[src/rtl/hazard_ctrl_pkg.sv]
// hazard_ctrl_pkg: shared opcode encodings, forwarding selects and hazard FSM states.
package hazard_ctrl_pkg;
  localparam logic [3:0] OP_ADD = 4'd0;
  localparam logic [3:0] OP_SUB = 4'd1;
  localparam logic [3:0] OP_AND = 4'd2;
  localparam logic [3:0] OP_XOR = 4'd3;
  localparam logic [3:0] OP_COM = 4'd4;
  localparam logic [3:0] OP_MUL = 4'd5;
  localparam logic [3:0] OP_SLL = 4'd6;
  localparam logic [3:0] OP_SRL = 4'd7;
  localparam logic [3:0] OP_LW  = 4'd8;
  localparam logic [3:0] OP_SW  = 4'd9;
  localparam logic [3:0] OP_BEQ = 4'd10;

  localparam logic [1:0] FWD_RF  = 2'b00;
  localparam logic [1:0] FWD_EXM = 2'b01;
  localparam logic [1:0] FWD_MWB = 2'b10;

  typedef enum logic {ST_RUN, ST_MUL_BUSY} state_t;
endpackage

[src/rtl/hazard_ctrl_fwd_unit.sv]
// fwd_unit: EX-stage operand forwarding selects; EX/MEM wins over MEM/WB, R0 never forwards.
module fwd_unit
  import hazard_ctrl_pkg::*;
#(
  parameter int REG_AW = 4
) (
  input  logic [REG_AW-1:0] ex_rs_i,
  input  logic [REG_AW-1:0] ex_rt_i,
  input  logic [REG_AW-1:0] mem_rd_i,
  input  logic              mem_reg_wen_i,
  input  logic [REG_AW-1:0] wb_rd_i,
  input  logic              wb_reg_wen_i,
  output logic [1:0]        fwd_a_o,
  output logic [1:0]        fwd_b_o
);
  logic mem_ok, wb_ok;
  assign mem_ok = mem_reg_wen_i && mem_rd_i != '0;
  assign wb_ok  = wb_reg_wen_i && wb_rd_i != '0;
  always_comb begin
    fwd_a_o = (mem_ok && mem_rd_i == ex_rs_i) ? FWD_EXM : (wb_ok && wb_rd_i == ex_rs_i) ? FWD_MWB : FWD_RF;
    fwd_b_o = (mem_ok && mem_rd_i == ex_rt_i) ? FWD_EXM : (wb_ok && wb_rd_i == ex_rt_i) ? FWD_MWB : FWD_RF;
  end
endmodule

[src/rtl/hazard_ctrl.sv]
// hazard_ctrl: pipeline stall/flush sequencing (MUL occupancy, load-use, taken branch),
// forwarding selects and saturating stall/flush counters.
module hazard_ctrl
  import hazard_ctrl_pkg::*;
#(
  parameter int REG_AW     = 4,
  parameter int MUL_CYCLES = 3,
  parameter int CNT_W      = 16
) (
  input  logic              clk,
  input  logic              rst_n,
  input  logic [REG_AW-1:0] id_rs,
  input  logic [REG_AW-1:0] id_rt,
  input  logic              id_uses_rt,
  input  logic [3:0]        ex_op,
  input  logic [REG_AW-1:0] ex_rs,
  input  logic [REG_AW-1:0] ex_rt,
  input  logic [REG_AW-1:0] ex_rd,
  input  logic              ex_reg_wen,
  input  logic              ex_mem_ren,
  input  logic [REG_AW-1:0] mem_rd,
  input  logic              mem_reg_wen,
  input  logic [REG_AW-1:0] wb_rd,
  input  logic              wb_reg_wen,
  input  logic              ex_branch_taken,
  input  logic              cnt_clr,
  output logic              pc_wen,
  output logic              pc_src,
  output logic              if_id_wen,
  output logic              if_id_flush,
  output logic              id_ex_wen,
  output logic              id_ex_flush,
  output logic              ex_mem_flush,
  output logic              mul_busy,
  output logic [1:0]        fwd_a,
  output logic [1:0]        fwd_b,
  output logic [CNT_W-1:0]  stall_cnt,
  output logic [CNT_W-1:0]  flush_cnt
);
  localparam logic [3:0] MCNT_INIT = (MUL_CYCLES >= 2) ? 4'(MUL_CYCLES - 2) : 4'd0;

  state_t state_q, state_d;
  logic [3:0] mcnt_q, mcnt_d;
  logic [CNT_W-1:0] stall_cnt_q, stall_cnt_d, flush_cnt_q, flush_cnt_d;
  logic mul_stall, lu_stall, stall;
  logic unused;

  assign unused = ex_reg_wen;

  always_comb begin
    state_d   = state_q;
    mcnt_d    = mcnt_q;
    mul_stall = 1'b0;
    if (state_q == ST_RUN) begin
      if (ex_op == OP_MUL && MUL_CYCLES >= 2) begin
        mul_stall = 1'b1;
        mcnt_d    = MCNT_INIT;
        state_d   = ST_MUL_BUSY;
      end
    end else if (mcnt_q != '0) begin
      mul_stall = 1'b1;
      mcnt_d    = mcnt_q - 4'd1;
    end else begin
      state_d = ST_RUN;
    end
  end

  // Gating with rst_n drops a MUL stall the moment reset is asserted, even if EX holds a MUL.
  assign lu_stall = state_q == ST_RUN && ex_mem_ren && ex_rd != '0 &&
                    (ex_rd == id_rs || (id_uses_rt && ex_rd == id_rt));
  assign stall = !ex_branch_taken && ((mul_stall && rst_n) || lu_stall);

  always_comb begin
    pc_wen       = 1'b1;
    pc_src       = 1'b0;
    if_id_wen    = 1'b1;
    if_id_flush  = 1'b0;
    id_ex_wen    = 1'b1;
    id_ex_flush  = 1'b0;
    ex_mem_flush = 1'b0;
    mul_busy     = 1'b0;
    if (ex_branch_taken) begin
      pc_src      = 1'b1;
      if_id_flush = 1'b1;
      id_ex_flush = 1'b1;
    end else if (mul_stall && rst_n) begin
      pc_wen       = 1'b0;
      if_id_wen    = 1'b0;
      id_ex_wen    = 1'b0;
      ex_mem_flush = 1'b1;
      mul_busy     = 1'b1;
    end else if (lu_stall) begin
      pc_wen      = 1'b0;
      if_id_wen   = 1'b0;
      id_ex_flush = 1'b1;
    end
  end

  always_comb begin
    stall_cnt_d = cnt_clr ? '0 : (stall && stall_cnt_q != '1) ? stall_cnt_q + 1'b1 : stall_cnt_q;
    flush_cnt_d = cnt_clr ? '0 : (ex_branch_taken && flush_cnt_q != '1) ? flush_cnt_q + 1'b1 : flush_cnt_q;
  end

  always_ff @(posedge clk or negedge rst_n) begin
    if (!rst_n) begin
      state_q     <= ST_RUN;
      mcnt_q      <= '0;
      stall_cnt_q <= '0;
      flush_cnt_q <= '0;
    end else begin
      state_q     <= state_d;
      mcnt_q      <= mcnt_d;
      stall_cnt_q <= stall_cnt_d;
      flush_cnt_q <= flush_cnt_d;
    end
  end

  assign stall_cnt = stall_cnt_q;
  assign flush_cnt = flush_cnt_q;

  fwd_unit #(.REG_AW(REG_AW)) u_fwd (
    .ex_rs_i      (ex_rs),
    .ex_rt_i      (ex_rt),
    .mem_rd_i     (mem_rd),
    .mem_reg_wen_i(mem_reg_wen),
    .wb_rd_i      (wb_rd),
    .wb_reg_wen_i (wb_reg_wen),
    .fwd_a_o      (fwd_a),
    .fwd_b_o      (fwd_b)
  );
endmodule
[config.mk]
export PLATFORM = ihp-sg13g2
export DESIGN_NAME = hazard_ctrl
export DESIGN_NICKNAME = d
export VERILOG_FILES = /design/src/rtl/hazard_ctrl_pkg.sv /design/src/rtl/hazard_ctrl_fwd_unit.sv /design/src/rtl/hazard_ctrl.sv
export SDC_FILE = /design/constraint.sdc
export NUM_CORES = 1
export LEC_CHECK = 0
export ABC_AREA = 1
export BUFFER_PORTS_ARGS = -buffer_cell sg13g2_buf_2
export CAP_MARGIN = 15
export CORE_ASPECT_RATIO = 1.2
export CORE_MARGIN = 24
export CORE_UTILIZATION = 30
export DETAILED_ROUTE_END_ITERATION = 10
export GPL_TIMING_DRIVEN = 1
export PLACE_DENSITY = 0.47
export REMOVE_ABC_BUFFERS = 1
export SYNTH_ARGS = -nofsm -noshare
export SYNTH_HDL_FRONTEND = slang
export SYNTH_SLANG_ARGS = --single-unit
[constraint.sdc]
create_clock -name clk -period 4.2 [get_ports clk]
set_input_delay 0 -clock clk [delete_from_list [all_inputs] [get_ports clk]]
set_output_delay 0 -clock clk [all_outputs]
set_load 0.05 [all_outputs]
==> key figures, run 1 <==
Critical path
  – Kind of critical path: reg2reg
  – Critical Path End Type: flip-flop
  – Most common cell type on the critical path: nor3_2
  – Crit path launch type: flip-flop
  – Worst setup startpoint: flush_cnt[0]
  – Worst reg2reg path depth: 12
  – Reg-to-Reg Start: flush_cnt[0]
  – Slowest Stage Delay on Critical Path: between 200 and 300 ps
  – Critical path's slowest cell: nand4_1
  – Critical path arrival: roughly 2200 ps
  – Worst-path maximum fanout: 8
  – Critical Path RT: around 4300 ps
  – CP Cell Sequence: nand2_2 > nor3_2 > nand4_1 > nor3_2 > nand4_1 > nor3_2 > nand3_1 > nand2_2 > buf_1 > buf_1 > nand3_1 > nand2_1

Floorplan
  – Tapcells: 0
  – Effective utilization at floorplan: 0.311
  – Core Area: 14200 µm²
  – Width of the die: 159 µm
  – # rows: 34
  – Die height: between 150 and 200 µm
  – # IOs: 85
  – Die area: 28700 µm²

Run status
  – Status: finished clean

Synth
  – Yosys reg bits: 37
  – Fraction of post-synthesis cell area in the top cell type by area: 0.411
  – Distinct cells, synth: 21
  – Top-count cell post-synth: nand2_1
  – Gate Count Post-Synth: 339
  – YS warnings: 1
  – Synthesized area per cell: 13.0 µm²
  – Post-Syn Area: between 4000 and 5000 µm²
  – Main flop type after synthesis: dfrbpq_1
  – Top cells by area, synth: dfrbpq_1, nand2_1, nand3_1, nor3_1, nor2_1
  – Largest area contributor in the netlist: dfrbpq_1
  – Sequential area share after synthesis: 0.411
  – Most frequent cells after synthesis: nand2_1, inv_1, nor2_1, dfrbpq_1, nand3_1

STA
  – Clock Skews: ~6.4 ps
  – Hold_ws: approximately 15 ps
  – Final period util: 0.499
  – RSZ-0062 raised after global routing: false
  – Max transition margin: 0.893
  – Setup violators final: 0
  – Worst slew pin tran: 269 ps
  – Max-slew violation count: 0
  – Setup tns final: 0 ps
  – Max-fanout violation count: 0
  – Max Fclk: 477 MHz
  – Post-layout min period: between 2000 and 2500 ps
  – Endpoints failing hold: 0

Routing
  – Initial DRC count: 86
  – Routed len/inst: 24.4 µm
  – DR pass1 iterations: 4
  – DR DRC count: 0
  – Wire length on Metal2: 5.59 mm
  – WL Metal4: 99 µm
  – Drt total wl: 10.7 mm
  – Routed Antenna Nets: 0
  – Vias per cell: approximately 5.4
  – Total vias in the final route: approximately 2400
  – Metal3 WL post-DR: ~5 mm

Finish
  – Multi-input logic area: roughly 2300 µm²
  – Layout cell share with drive strength beyond 1: 0.236
  – Filler cells: around 970
  – Final net count: 480
  – Seq. cell area: roughly 1800 µm²
  – N_diodes: 0
  – Synthesis-to-finish area growth: 21.2%

Global route
  – Largest net degree at the start of global routing: 9
  – Vias in the first global route: 2450
  – First-pass GRT wire length: 16.5 mm
  – Gr ovfl total: 0
  – All-Layer GR Usage: 0.0508
  – Initial antenna violation count: 0

Pwr
  – Net Sw Power: roughly 0.18 mW
  – Switching Fraction: 0.218
  – LEAKAGE: roughly 560 nW
  – PD cells: ~150 nW/µm²
  – Pint: ~0.63 mW
  – Worst-case vdd ir drop: between 1 and 1.5 mV
  – Seq pwr share: 0.638
  – Combinational share of power: 0.155
  – Clock power share: 0.207

Placed design
  – I/O Buffers: between 80 and 90
  – DP HPWL: just under 9 mm
  – GPL Wtd Cong: approximately 0.55

Clock tree
  – CTS root buffer: buf_4
  – CTS tree: done
  – PostCTS Resize Cnt: 0
  – CTS max path bufs: 2
  – H-tree depth: 3
  – Clk Latency, worst-skew pair: 230 ps
  – CTS Buf Count: 9
  – CTS clock-pin slew for the worst setup and hold paths: 40 ps
  – Clock sink count: 37

Run
  – Max-Cap Viols: 0

Worst hold path
  – Hold Startpoint: cnt_clr
  – Worst hold path class: in2reg
  – Worst hold stages: 4
[routing by layer]
layer	vias to the layer above	part of all wire	GRT usage
Metal1	1320	-	-
Metal4	0	0.0092	0
Metal5	-	0	0
Metal2	1033	0.52	0.123
Metal3	20	0.47	0.0845
[final cells by class]
class,instances,share of cell area
inverter,40,0.0407
timing repair buffer,104,0.171
multi-input combinational,247,0.422
sequential,37,0.339
clock buffer,9,0.0244
clock inverter,3,0.00305
[cell usage in the layout (no fill, tap or decap), drive strengths merged]
master	instances
buf	112
nand2	78
inv	43
nor2	39
nor3	38
dfrbpq	37
nand3	33
xnor2	18
nand4	10
o21ai	8
nand2b	5
xor2	5
a21oi	5
nor4	5
and2	1
and3	1
or4	1
dlygate4sd3	1
[power groups by stage]
stage / clock network, mW / registers, mW / logic [mW]
final: 0.167 / 0.512 / 0.124
after global routing: 0.190 / 0.514 / 0.137
after CTS: 0.176 / 0.512 / 0.126
after detailed placement: 0 / 0.518 / 0.125
after global placement: 0 / 0.519 / 0.124
after floorplan: 0 / 0.525 / 0.0629
[path summary, 6_finish.rpt]
| path | endpoint | slack [ps] |
|---|---|---|
| max | flush_cnt[1] | 2100 |
| min | stall_cnt[7] | 20 |
| max reg2reg | flush_cnt[1] | 2100 |
| min reg2reg | mcnt_q[3] | 290 |
| max in group asynchronous | mcnt_q[3] | 3050 |
| min in group asynchronous | stall_cnt[5] | 370 |
[registers in the layout, indices dropped and copies added (netlist names)]
register,count
flush_cnt,16
state_q,1
mcnt_q,4
stall_cnt,16
[metrics by stage]
step	util	power, mW	cell area [µm²]	setup WS (ps)	std cells
6_report	0.377	0.803	5350	2100	440
5_1_grt	0.377	0.841	5350	1830	440
4_1_cts	0.376	0.814	5330	2100	439
3_5_place_dp	0.365	0.643	5180	2120	427
3_3_place_gp	0.365	0.643	5180	2140	427
2_1_floorplan	-	0.587	4290	2340	324
[timing repair]
item,in CTS,in global routing
hold endpoints to repair,0,2
setup buffers,0,0
hold buffers,0,1
endpoints found under the setup margin,0,0
[logic make-up after synthesis]
family / Yosys count / share of synthesized area
XOR/XNOR: 23 / 0.0757
flip-flops: 37 / 0.411
AND/OR/NAND/NOR: 211 / 0.409
buffers and inverters: 55 / 0.0781
AO/OA/AOI/OAI: 13 / 0.0267
[critical path: cells and delay by family (launching register included)]
family                 cells  cell delay [ps]
buffers and inverters      2              370
DFF                        1              230
and+or+nand+nor           10             1390
(Power assumes the default switching activity.)
==> run 2, diff against run 1 <==
--- a/config.mk
+++ b/config.mk
@@ -13,7 +13,7 @@
 export CORE_UTILIZATION = 30
 export DETAILED_ROUTE_END_ITERATION = 10
 export GPL_TIMING_DRIVEN = 1
-export PLACE_DENSITY = 0.47
+export PLACE_DENSITY = 0.49
 export REMOVE_ABC_BUFFERS = 1
 export SYNTH_ARGS = -nofsm -noshare
 export SYNTH_HDL_FRONTEND = slang
==> constraint.sdc (replaced) <==
create_clock -name clk -period 1.9 [get_ports clk]
set_input_delay 0 -clock clk [delete_from_list [all_inputs] [get_ports clk]]
set_output_delay 0 -clock clk [all_outputs]
set_load 0.05 [all_outputs]
==> run 2 against run 1 <==
Effect of this change:
- clock skew shrank 1.8 ps
- first-iteration DRC count grew 14%
- die area unchanged
- cell count grew 3.2%
- sequential power grew 120%
- non-clock buffer count increased by 14
- flip-flop and latch count did not move
- sequential share of layout area shrank 0.71 points
- critical path type unchanged
==> key figures, run 2 (same netlist as run 1, synthesis figures left out) <==
Global route
  – All-Layer GR Usage: 0.0519 (+0.00115)
  – Vias in the first global route: 2566 (+4.7%)
  – First-pass GRT wire length: 16.9 mm (+2.6%)
  – Initial antenna violation count: 0 (unchanged)
  – Largest net degree at the start of global routing: 9 (unchanged)
  – Gr ovfl total: 0 (unchanged)

Run status
  – Status: finished clean

Critical path
  – Kind of critical path: reg2reg
  – R2R setup slack: 210 ps (-1890 ps)
  – Reg-to-Reg Start: stall_cnt[1]
  – Critical Path RT: 2010 ps (-2300 ps)
  – Crit path launch type: flip-flop
  – Worst reg2reg path depth: 12 (unchanged)
  – RR Endpoint: stall_cnt[1]
  – Critical path arrival: 1800 ps (-400 ps)
  – Critical Path End Type: flip-flop
  – Worst-path maximum fanout: 8 (unchanged)

Run
  – Max-Cap Viols: 0 (unchanged)

STA
  – Clock Skews: 4.60 ps (-1.81 ps)
  – Max-slew violation count: 0 (unchanged)
  – Setup violators final: 0 (unchanged)
  – Endpoints failing hold: 0 (unchanged)
  – RSZ-0062 raised after global routing: false
  – Post-layout min period: 1690 ps (-406 ps)
  – Max-fanout violation count: 0 (unchanged)
  – Max transition margin: 0.905 (+0.0124)
  – Final period util: 0.889 (+0.390)
  – Max Fclk: 592 MHz (+24%)
  – Worst slew pin tran: 238 ps (-31.2 ps)
  – Setup tns final: 0 ps (unchanged)

Routing
  – Metal3 WL post-DR: 5.02 mm (-0.51%)
  – Wire length on Metal2: 5.68 mm (+1.6%)
  – Initial DRC count: 98 (+14%)
  – WL Metal4: 71 µm (-28%)
  – Drt total wl: 10.8 mm (+0.34%)
  – Routed Antenna Nets: 0 (unchanged)
  – DR DRC count: 0 (unchanged)
  – Total vias in the final route: 2470 (+4.1%)
  – Routed len/inst: 23.7 µm (-2.8%)
  – Vias per cell: 5.44 (+0.88%)
  – DR pass1 iterations: 4 (unchanged)

Floorplan
  – Tapcells: 0 (unchanged)
  – Die area: 28700 µm² (unchanged)
  – Width of the die: 159 µm (unchanged)
  – # IOs: 85 (unchanged)
  – Die height: 181 µm (unchanged)
  – Core Area: 14200 µm² (unchanged)
  – # rows: 34 (unchanged)
  – Effective utilization at floorplan: 0.311 (unchanged)

Clock tree
  – Clk Latency, worst-skew pair: 230 ps (about the same)
  – CTS clock-pin slew for the worst setup and hold paths: 40 ps (about the same)
  – Clock sink count: 37 (unchanged)
  – CTS max path bufs: 2 (unchanged)
  – CTS tree: done
  – CTS Buf Count: 9 (unchanged)
  – H-tree depth: 3 (unchanged)
  – CTS root buffer: buf_4

Finish
  – Filler cells: 989 (+2.5%)
  – N_diodes: 0 (unchanged)
  – Final net count: 494 (+2.9%)
  – Most common cell after layout, fill and taps aside: buf_2
  – Synthesis-to-finish area growth: 23.9%
  – Layout cell share with drive strength beyond 1: 0.244 (+0.00813)
  – Commonest non-fill, non-tap cells in the layout: buf_2, nand2_1, inv_1, nor2_1, dfrbpq_1

Placed design
  – I/O Buffers: 83 (unchanged)
  – GPL Wtd Cong: 0.544 (-2.0%)
  – DP HPWL: 8.76 mm (+0.18%)

Pwr
  – PD cells: 325 nW/µm² (+120%)
  – Worst-case vdd ir drop: 4.62 mV (+260%)
  – Total power: 1.78 mW (+120%)
  – LEAKAGE: 552 nW (-2.3%)

Worst hold path
  – Worst hold stages: 3 (-1)
  – Hold Startpoint: ex_branch_taken
  – Worst hold path class: in2reg
  – WHS Endpoint: flush_cnt[0]
-- run 2: cell types whose count changed in the layout (fill, tap and decap cells not counted) --
cell / previous run / this run
buf_1: 20 / 28
buf_4: 9 / 10
buf_2: 83 / 88
dfrbpq_2: 0 / 1
dfrbpq_1: 37 / 36
-- run 2: worst max-delay path by stage --
| stage | startpoint | endpoint | slack (ps) | cells after the start |
|---|---|---|---|---|
| 6_report | stall_cnt[1] | stall_cnt[1] | 210 | 12 |
| 5_1_grt | flush_cnt[0] | flush_cnt[2] | 5 | 12 |
| 4_1_cts | flush_cnt[0] | flush_cnt[2] | 150 | 12 |
| 3_5_place_dp | stall_cnt[0] | stall_cnt[11] | 180 | 12 |
| 3_3_place_gp | stall_cnt[0] | stall_cnt[13] | 190 | 11 |
| 2_1_floorplan | flush_cnt[0] | flush_cnt[10] | 40 | 11 |
-- run 2: timing repair --
action | in CTS | in global routing
setup endpoints to repair | 0 | 29
hold endpoints to repair | 3 | 0
gates resized for setup | 0 | 3
setup buffers | 0 | 7
hold buffers | 1 | 0
-- run 2: where the power goes --
part / internal (mW) / switching [mW]
logic: 0.0963 / 0.180
clock network: 0.178 / 0.186
registers: 1.12 / 0.0185
-- run 2: through the flow --
stage / cell area, µm² / utilization / hold slack [ps] / std cells / worst slack, ps
5_1_grt: 5470 / 0.385 / 12.8 / 454 / 4.57
2_1_floorplan: 4290 / - / 0 / 324 / 40.9
3_3_place_gp: 5250 / 0.370 / 239 / 434 / 188
6_report: 5470 / 0.385 / 11.2 / 454 / 211
4_1_cts: 5410 / 0.381 / 12.0 / 447 / 151
3_5_place_dp: 5250 / 0.370 / 243 / 434 / 175
-- run 2: per-layer routing --
layer	part of all wire	track usage
Metal3	0.47	0.0847
Metal2	0.53	0.128
Metal5	0	0
Metal4	0.0066	0
-- run 2: critical path: stages (launching register included) --
cell	delay, ps
dfrbpq_1	220
nand2_2	90
nor3_2	140
nand4_1	130
buf_2	110
nor3_2	80
nand4_1	150
nor3_2	130
nand3_1	160
nand2_2	80
buf_2	150
nand3_1	80
nand2_1	50
-- run 2: cell type report --
| cell class | count | area, µm² | share of cell area |
|---|---|---|---|
| inverter | 40 | 218 | 0.0398 |
| clock buffer | 9 | 131 | 0.0239 |
| timing repair buffer | 118 | 1030 | 0.189 |
| clock inverter | 3 | 16.3 | 0.00299 |
| multi-input combinational | 247 | 2260 | 0.413 |
| sequential | 37 | 1810 | 0.332 |
==> run 3, diff against run 2 <==
--- a/config.mk
+++ b/config.mk
@@ -13,7 +13,7 @@
 export CORE_UTILIZATION = 30
 export DETAILED_ROUTE_END_ITERATION = 10
 export GPL_TIMING_DRIVEN = 1
-export PLACE_DENSITY = 0.49
+export PLACE_DENSITY = 0.47
 export REMOVE_ABC_BUFFERS = 1
 export SYNTH_ARGS = -nofsm -noshare
 export SYNTH_HDL_FRONTEND = slang
==> constraint.sdc (replaced) <==
create_clock -name clk -period 1.6 [get_ports clk]
set_input_delay 0 -clock clk [delete_from_list [all_inputs] [get_ports clk]]
set_output_delay 0 -clock clk [all_outputs]
set_load 0.05 [all_outputs]
==> run 3 against run 2 <==
Effect of this change:
- clock skew increased by 0.57 ps
- non-clock buffer count increased by 19
- power grew 20%
- critical path depth rose by 1
- via count rose by 1.5%
- register-to-register slack worse by 180 ps
- combinational power increased by 29%
- cell count grew 4.2%
- wire length rose by 3.3%
==> key figures, run 3 (same netlist as run 1, synthesis figures left out) <==
Clock tree
  – Hold_buf cts: 0 (-1)
  – Clock sink count: 37 (unchanged)
  – CTS Buf Count: 9 (unchanged)
  – Clk Latency, worst-skew pair: 230 ps (about the same)
  – CTS tree: done
  – CTS max path bufs: 2 (unchanged)
  – H-tree depth: 3 (unchanged)
  – CTS clock-pin slew for the worst setup and hold paths: 40 ps (about the same)
  – CTS root buffer: buf_4

STA
  – Setup violators final: 0 (unchanged)
  – Worst slew pin tran: 247 ps (+9.69 ps)
  – Max-slew violation count: 0 (unchanged)
  – RSZ-0062 raised after global routing: true
  – Max Fclk: 638 MHz (+7.8%)
  – Max transition margin: 0.901 (-0.00386)
  – Max-fanout violation count: 0 (unchanged)
  – Final worst setup slack: 33.1 ps (-178 ps)
  – Final period util: 0.979 (+0.0902)
  – Post-layout min period: 1570 ps (-122 ps)
  – Endpoints failing hold: 0 (unchanged)
  – Clock Skews: 5.17 ps (+0.570 ps)

Pwr
  – Net Sw Power: 0.465 mW (+21%)
  – Pint: 1.67 mW (+20%)
  – Seq pwr share: 0.629 (-0.010)
  – Clock power share: 0.204 (-0.002)
  – LEAKAGE: 547 nW (-0.87%)
  – PD cells: 376 nW/µm² (+16%)
  – Switching Fraction: 0.218 (+0.00114)
  – Total power: 2.14 mW (+20%)
  – Combinational share of power: 0.167 (+0.011)
  – Worst-case vdd ir drop: 4.62 mV (about the same)

Critical path
  – R2R setup slack: 30 ps (-180 ps)
  – Critical Path RT: 1720 ps (-290 ps)
  – Critical path arrival: 1680 ps (-120 ps)
  – Crit path launch type: flip-flop
  – Critical Path End Type: flip-flop
  – Kind of critical path: reg2reg
  – Worst-path maximum fanout: 3 (-5)

Global route
  – Initial antenna violation count: 0 (unchanged)
  – Largest net degree at the start of global routing: 9 (unchanged)
  – Vias in the first global route: 2595 (+1.1%)
  – Gr ovfl total: 0 (unchanged)
  – All-Layer GR Usage: 0.0529 (+0.000980)
  – First-pass GRT wire length: 17.4 mm (+2.6%)

Floorplan
  – # IOs: 85 (unchanged)
  – Width of the die: 159 µm (unchanged)
  – Effective utilization at floorplan: 0.311 (unchanged)
  – Tapcells: 0 (unchanged)
  – Core Area: 14200 µm² (unchanged)
  – Die area: 28700 µm² (unchanged)
  – Die height: 181 µm (unchanged)
  – # rows: 34 (unchanged)

Finish
  – Final net count: 513 (+3.8%)
  – Finished Layout Cells: 473 (+4.2%)
  – Layout cell share with drive strength beyond 1: 0.249 (+0.00498)
  – Synthesis-to-finish area growth: 28.8%
  – N_diodes: 0 (unchanged)
  – Most common cell after layout, fill and taps aside: buf_2
  – Commonest non-fill, non-tap cells in the layout: buf_2, nand2_1, inv_1, buf_1, nor2_1

Routing
  – Wire length on Metal2: 5.82 mm (+2.6%)
  – Routed len/inst: 23.5 µm (-0.84%)
  – Metal3 WL post-DR: 5.06 mm (+0.80%)
  – DR pass1 iterations: 4 (unchanged)
  – Drt total wl: 11.1 mm (+3.3%)
  – Initial DRC count: 87 (-11%)
  – Routed Antenna Nets: 0 (unchanged)
  – Vias per cell: 5.30 (-2.6%)
  – WL Metal4: 243 µm (+240%)
  – Total vias in the final route: 2506 (+1.5%)
  – DR DRC count: 0 (unchanged)
  – Top Layer Used: Metal4

Placed design
  – Place WS: 40.8 ps (-134 ps)
  – Placed insts: 451 (+3.9%)
  – DP HPWL: 9.10 mm (+4.0%)
  – GPL Wtd Cong: 0.565 (+4.0%)
  – I/O Buffers: 83 (unchanged)

Run status
  – Status: finished clean

Run
  – Max-Cap Viols: 0 (unchanged)

Worst hold path
  – Worst hold path class: in2reg
## run 3: cell types whose count changed in the layout (fill, tap and decap cells not counted)
cell / before / now
buf_1: 28 / 42
buf_2: 88 / 87
buf_4: 10 / 13
buf_8: 0 / 4
dfrbpq_1: 36 / 35
dfrbpq_2: 1 / 2
dlygate4sd3_1: 1 / 0
## run 3: final timing paths
| check | start | endpoint | depth (start not counted) |
|---|---|---|---|
| max | stall_cnt[1] | stall_cnt[0] | 13 |
| min | cnt_clr | stall_cnt[7] | 4 |
| max reg2reg | stall_cnt[1] | stall_cnt[0] | 13 |
| min reg2reg | mcnt_q[3] | mcnt_q[3] | 2 |
| max in group asynchronous | rst_n | mcnt_q[0] | 4 |
| min in group asynchronous | rst_n | stall_cnt[6] | 1 |
## run 3: worst max-delay path, stage by stage, from the launching register on
cell	delay [ps]
dfrbpq_2	190
nand2_2	70
nor3_2	90
nand4_1	180
nor3_2	120
nand4_1	160
nor3_2	130
nand3_1	140
buf_1	90
buf_1	60
buf_1	70
buf_1	70
nand4_1	40
nand2_1	50
## run 3: power groups by stage
stage / clock [mW] / combinational [mW] / sequential [mW]
floorplan: 0 / 0.165 / 1.38
global placement: 0 / 0.341 / 1.36
detailed placement: 0 / 0.346 / 1.36
CTS: 0.454 / 0.346 / 1.34
global route: 0.496 / 0.396 / 1.35
finish: 0.436 / 0.357 / 1.34
## run 3: area by class of cell
cell class                 count  area [µm²]
fill                         957        8510
multi-input combinational    247        2260
sequential                    37        1820
timing repair buffer         137        1250
inverter                      40         218
clock buffer                   9         131
clock inverter                 3        16.3
## run 3: metrics by stage
step                      utilization  setup TNS [ps]  hold WS [ps]  instance area (µm²)
final                           0.401               0          9.07                 5680
after global routing            0.401           -2620          2.99                 5680
after CTS                       0.389               0          3.86                 5520
after detailed placement        0.379               0           250                 5370
after global placement          0.379               0           249                 5370
after floorplan                     -           -7490             0                 4290
## run 3: timing repair
item,in CTS,in global routing
setup endpoints to repair,0,31
resized for setup,0,16
setup buffers,0,10
## run 3: metal layers
metal / vias up / global-route usage
Metal3: 29 / 0.0844
Metal5: - / 0
Metal1: 1393 / -
Metal4: 0 / 0.000926
Metal2: 1084 / 0.132
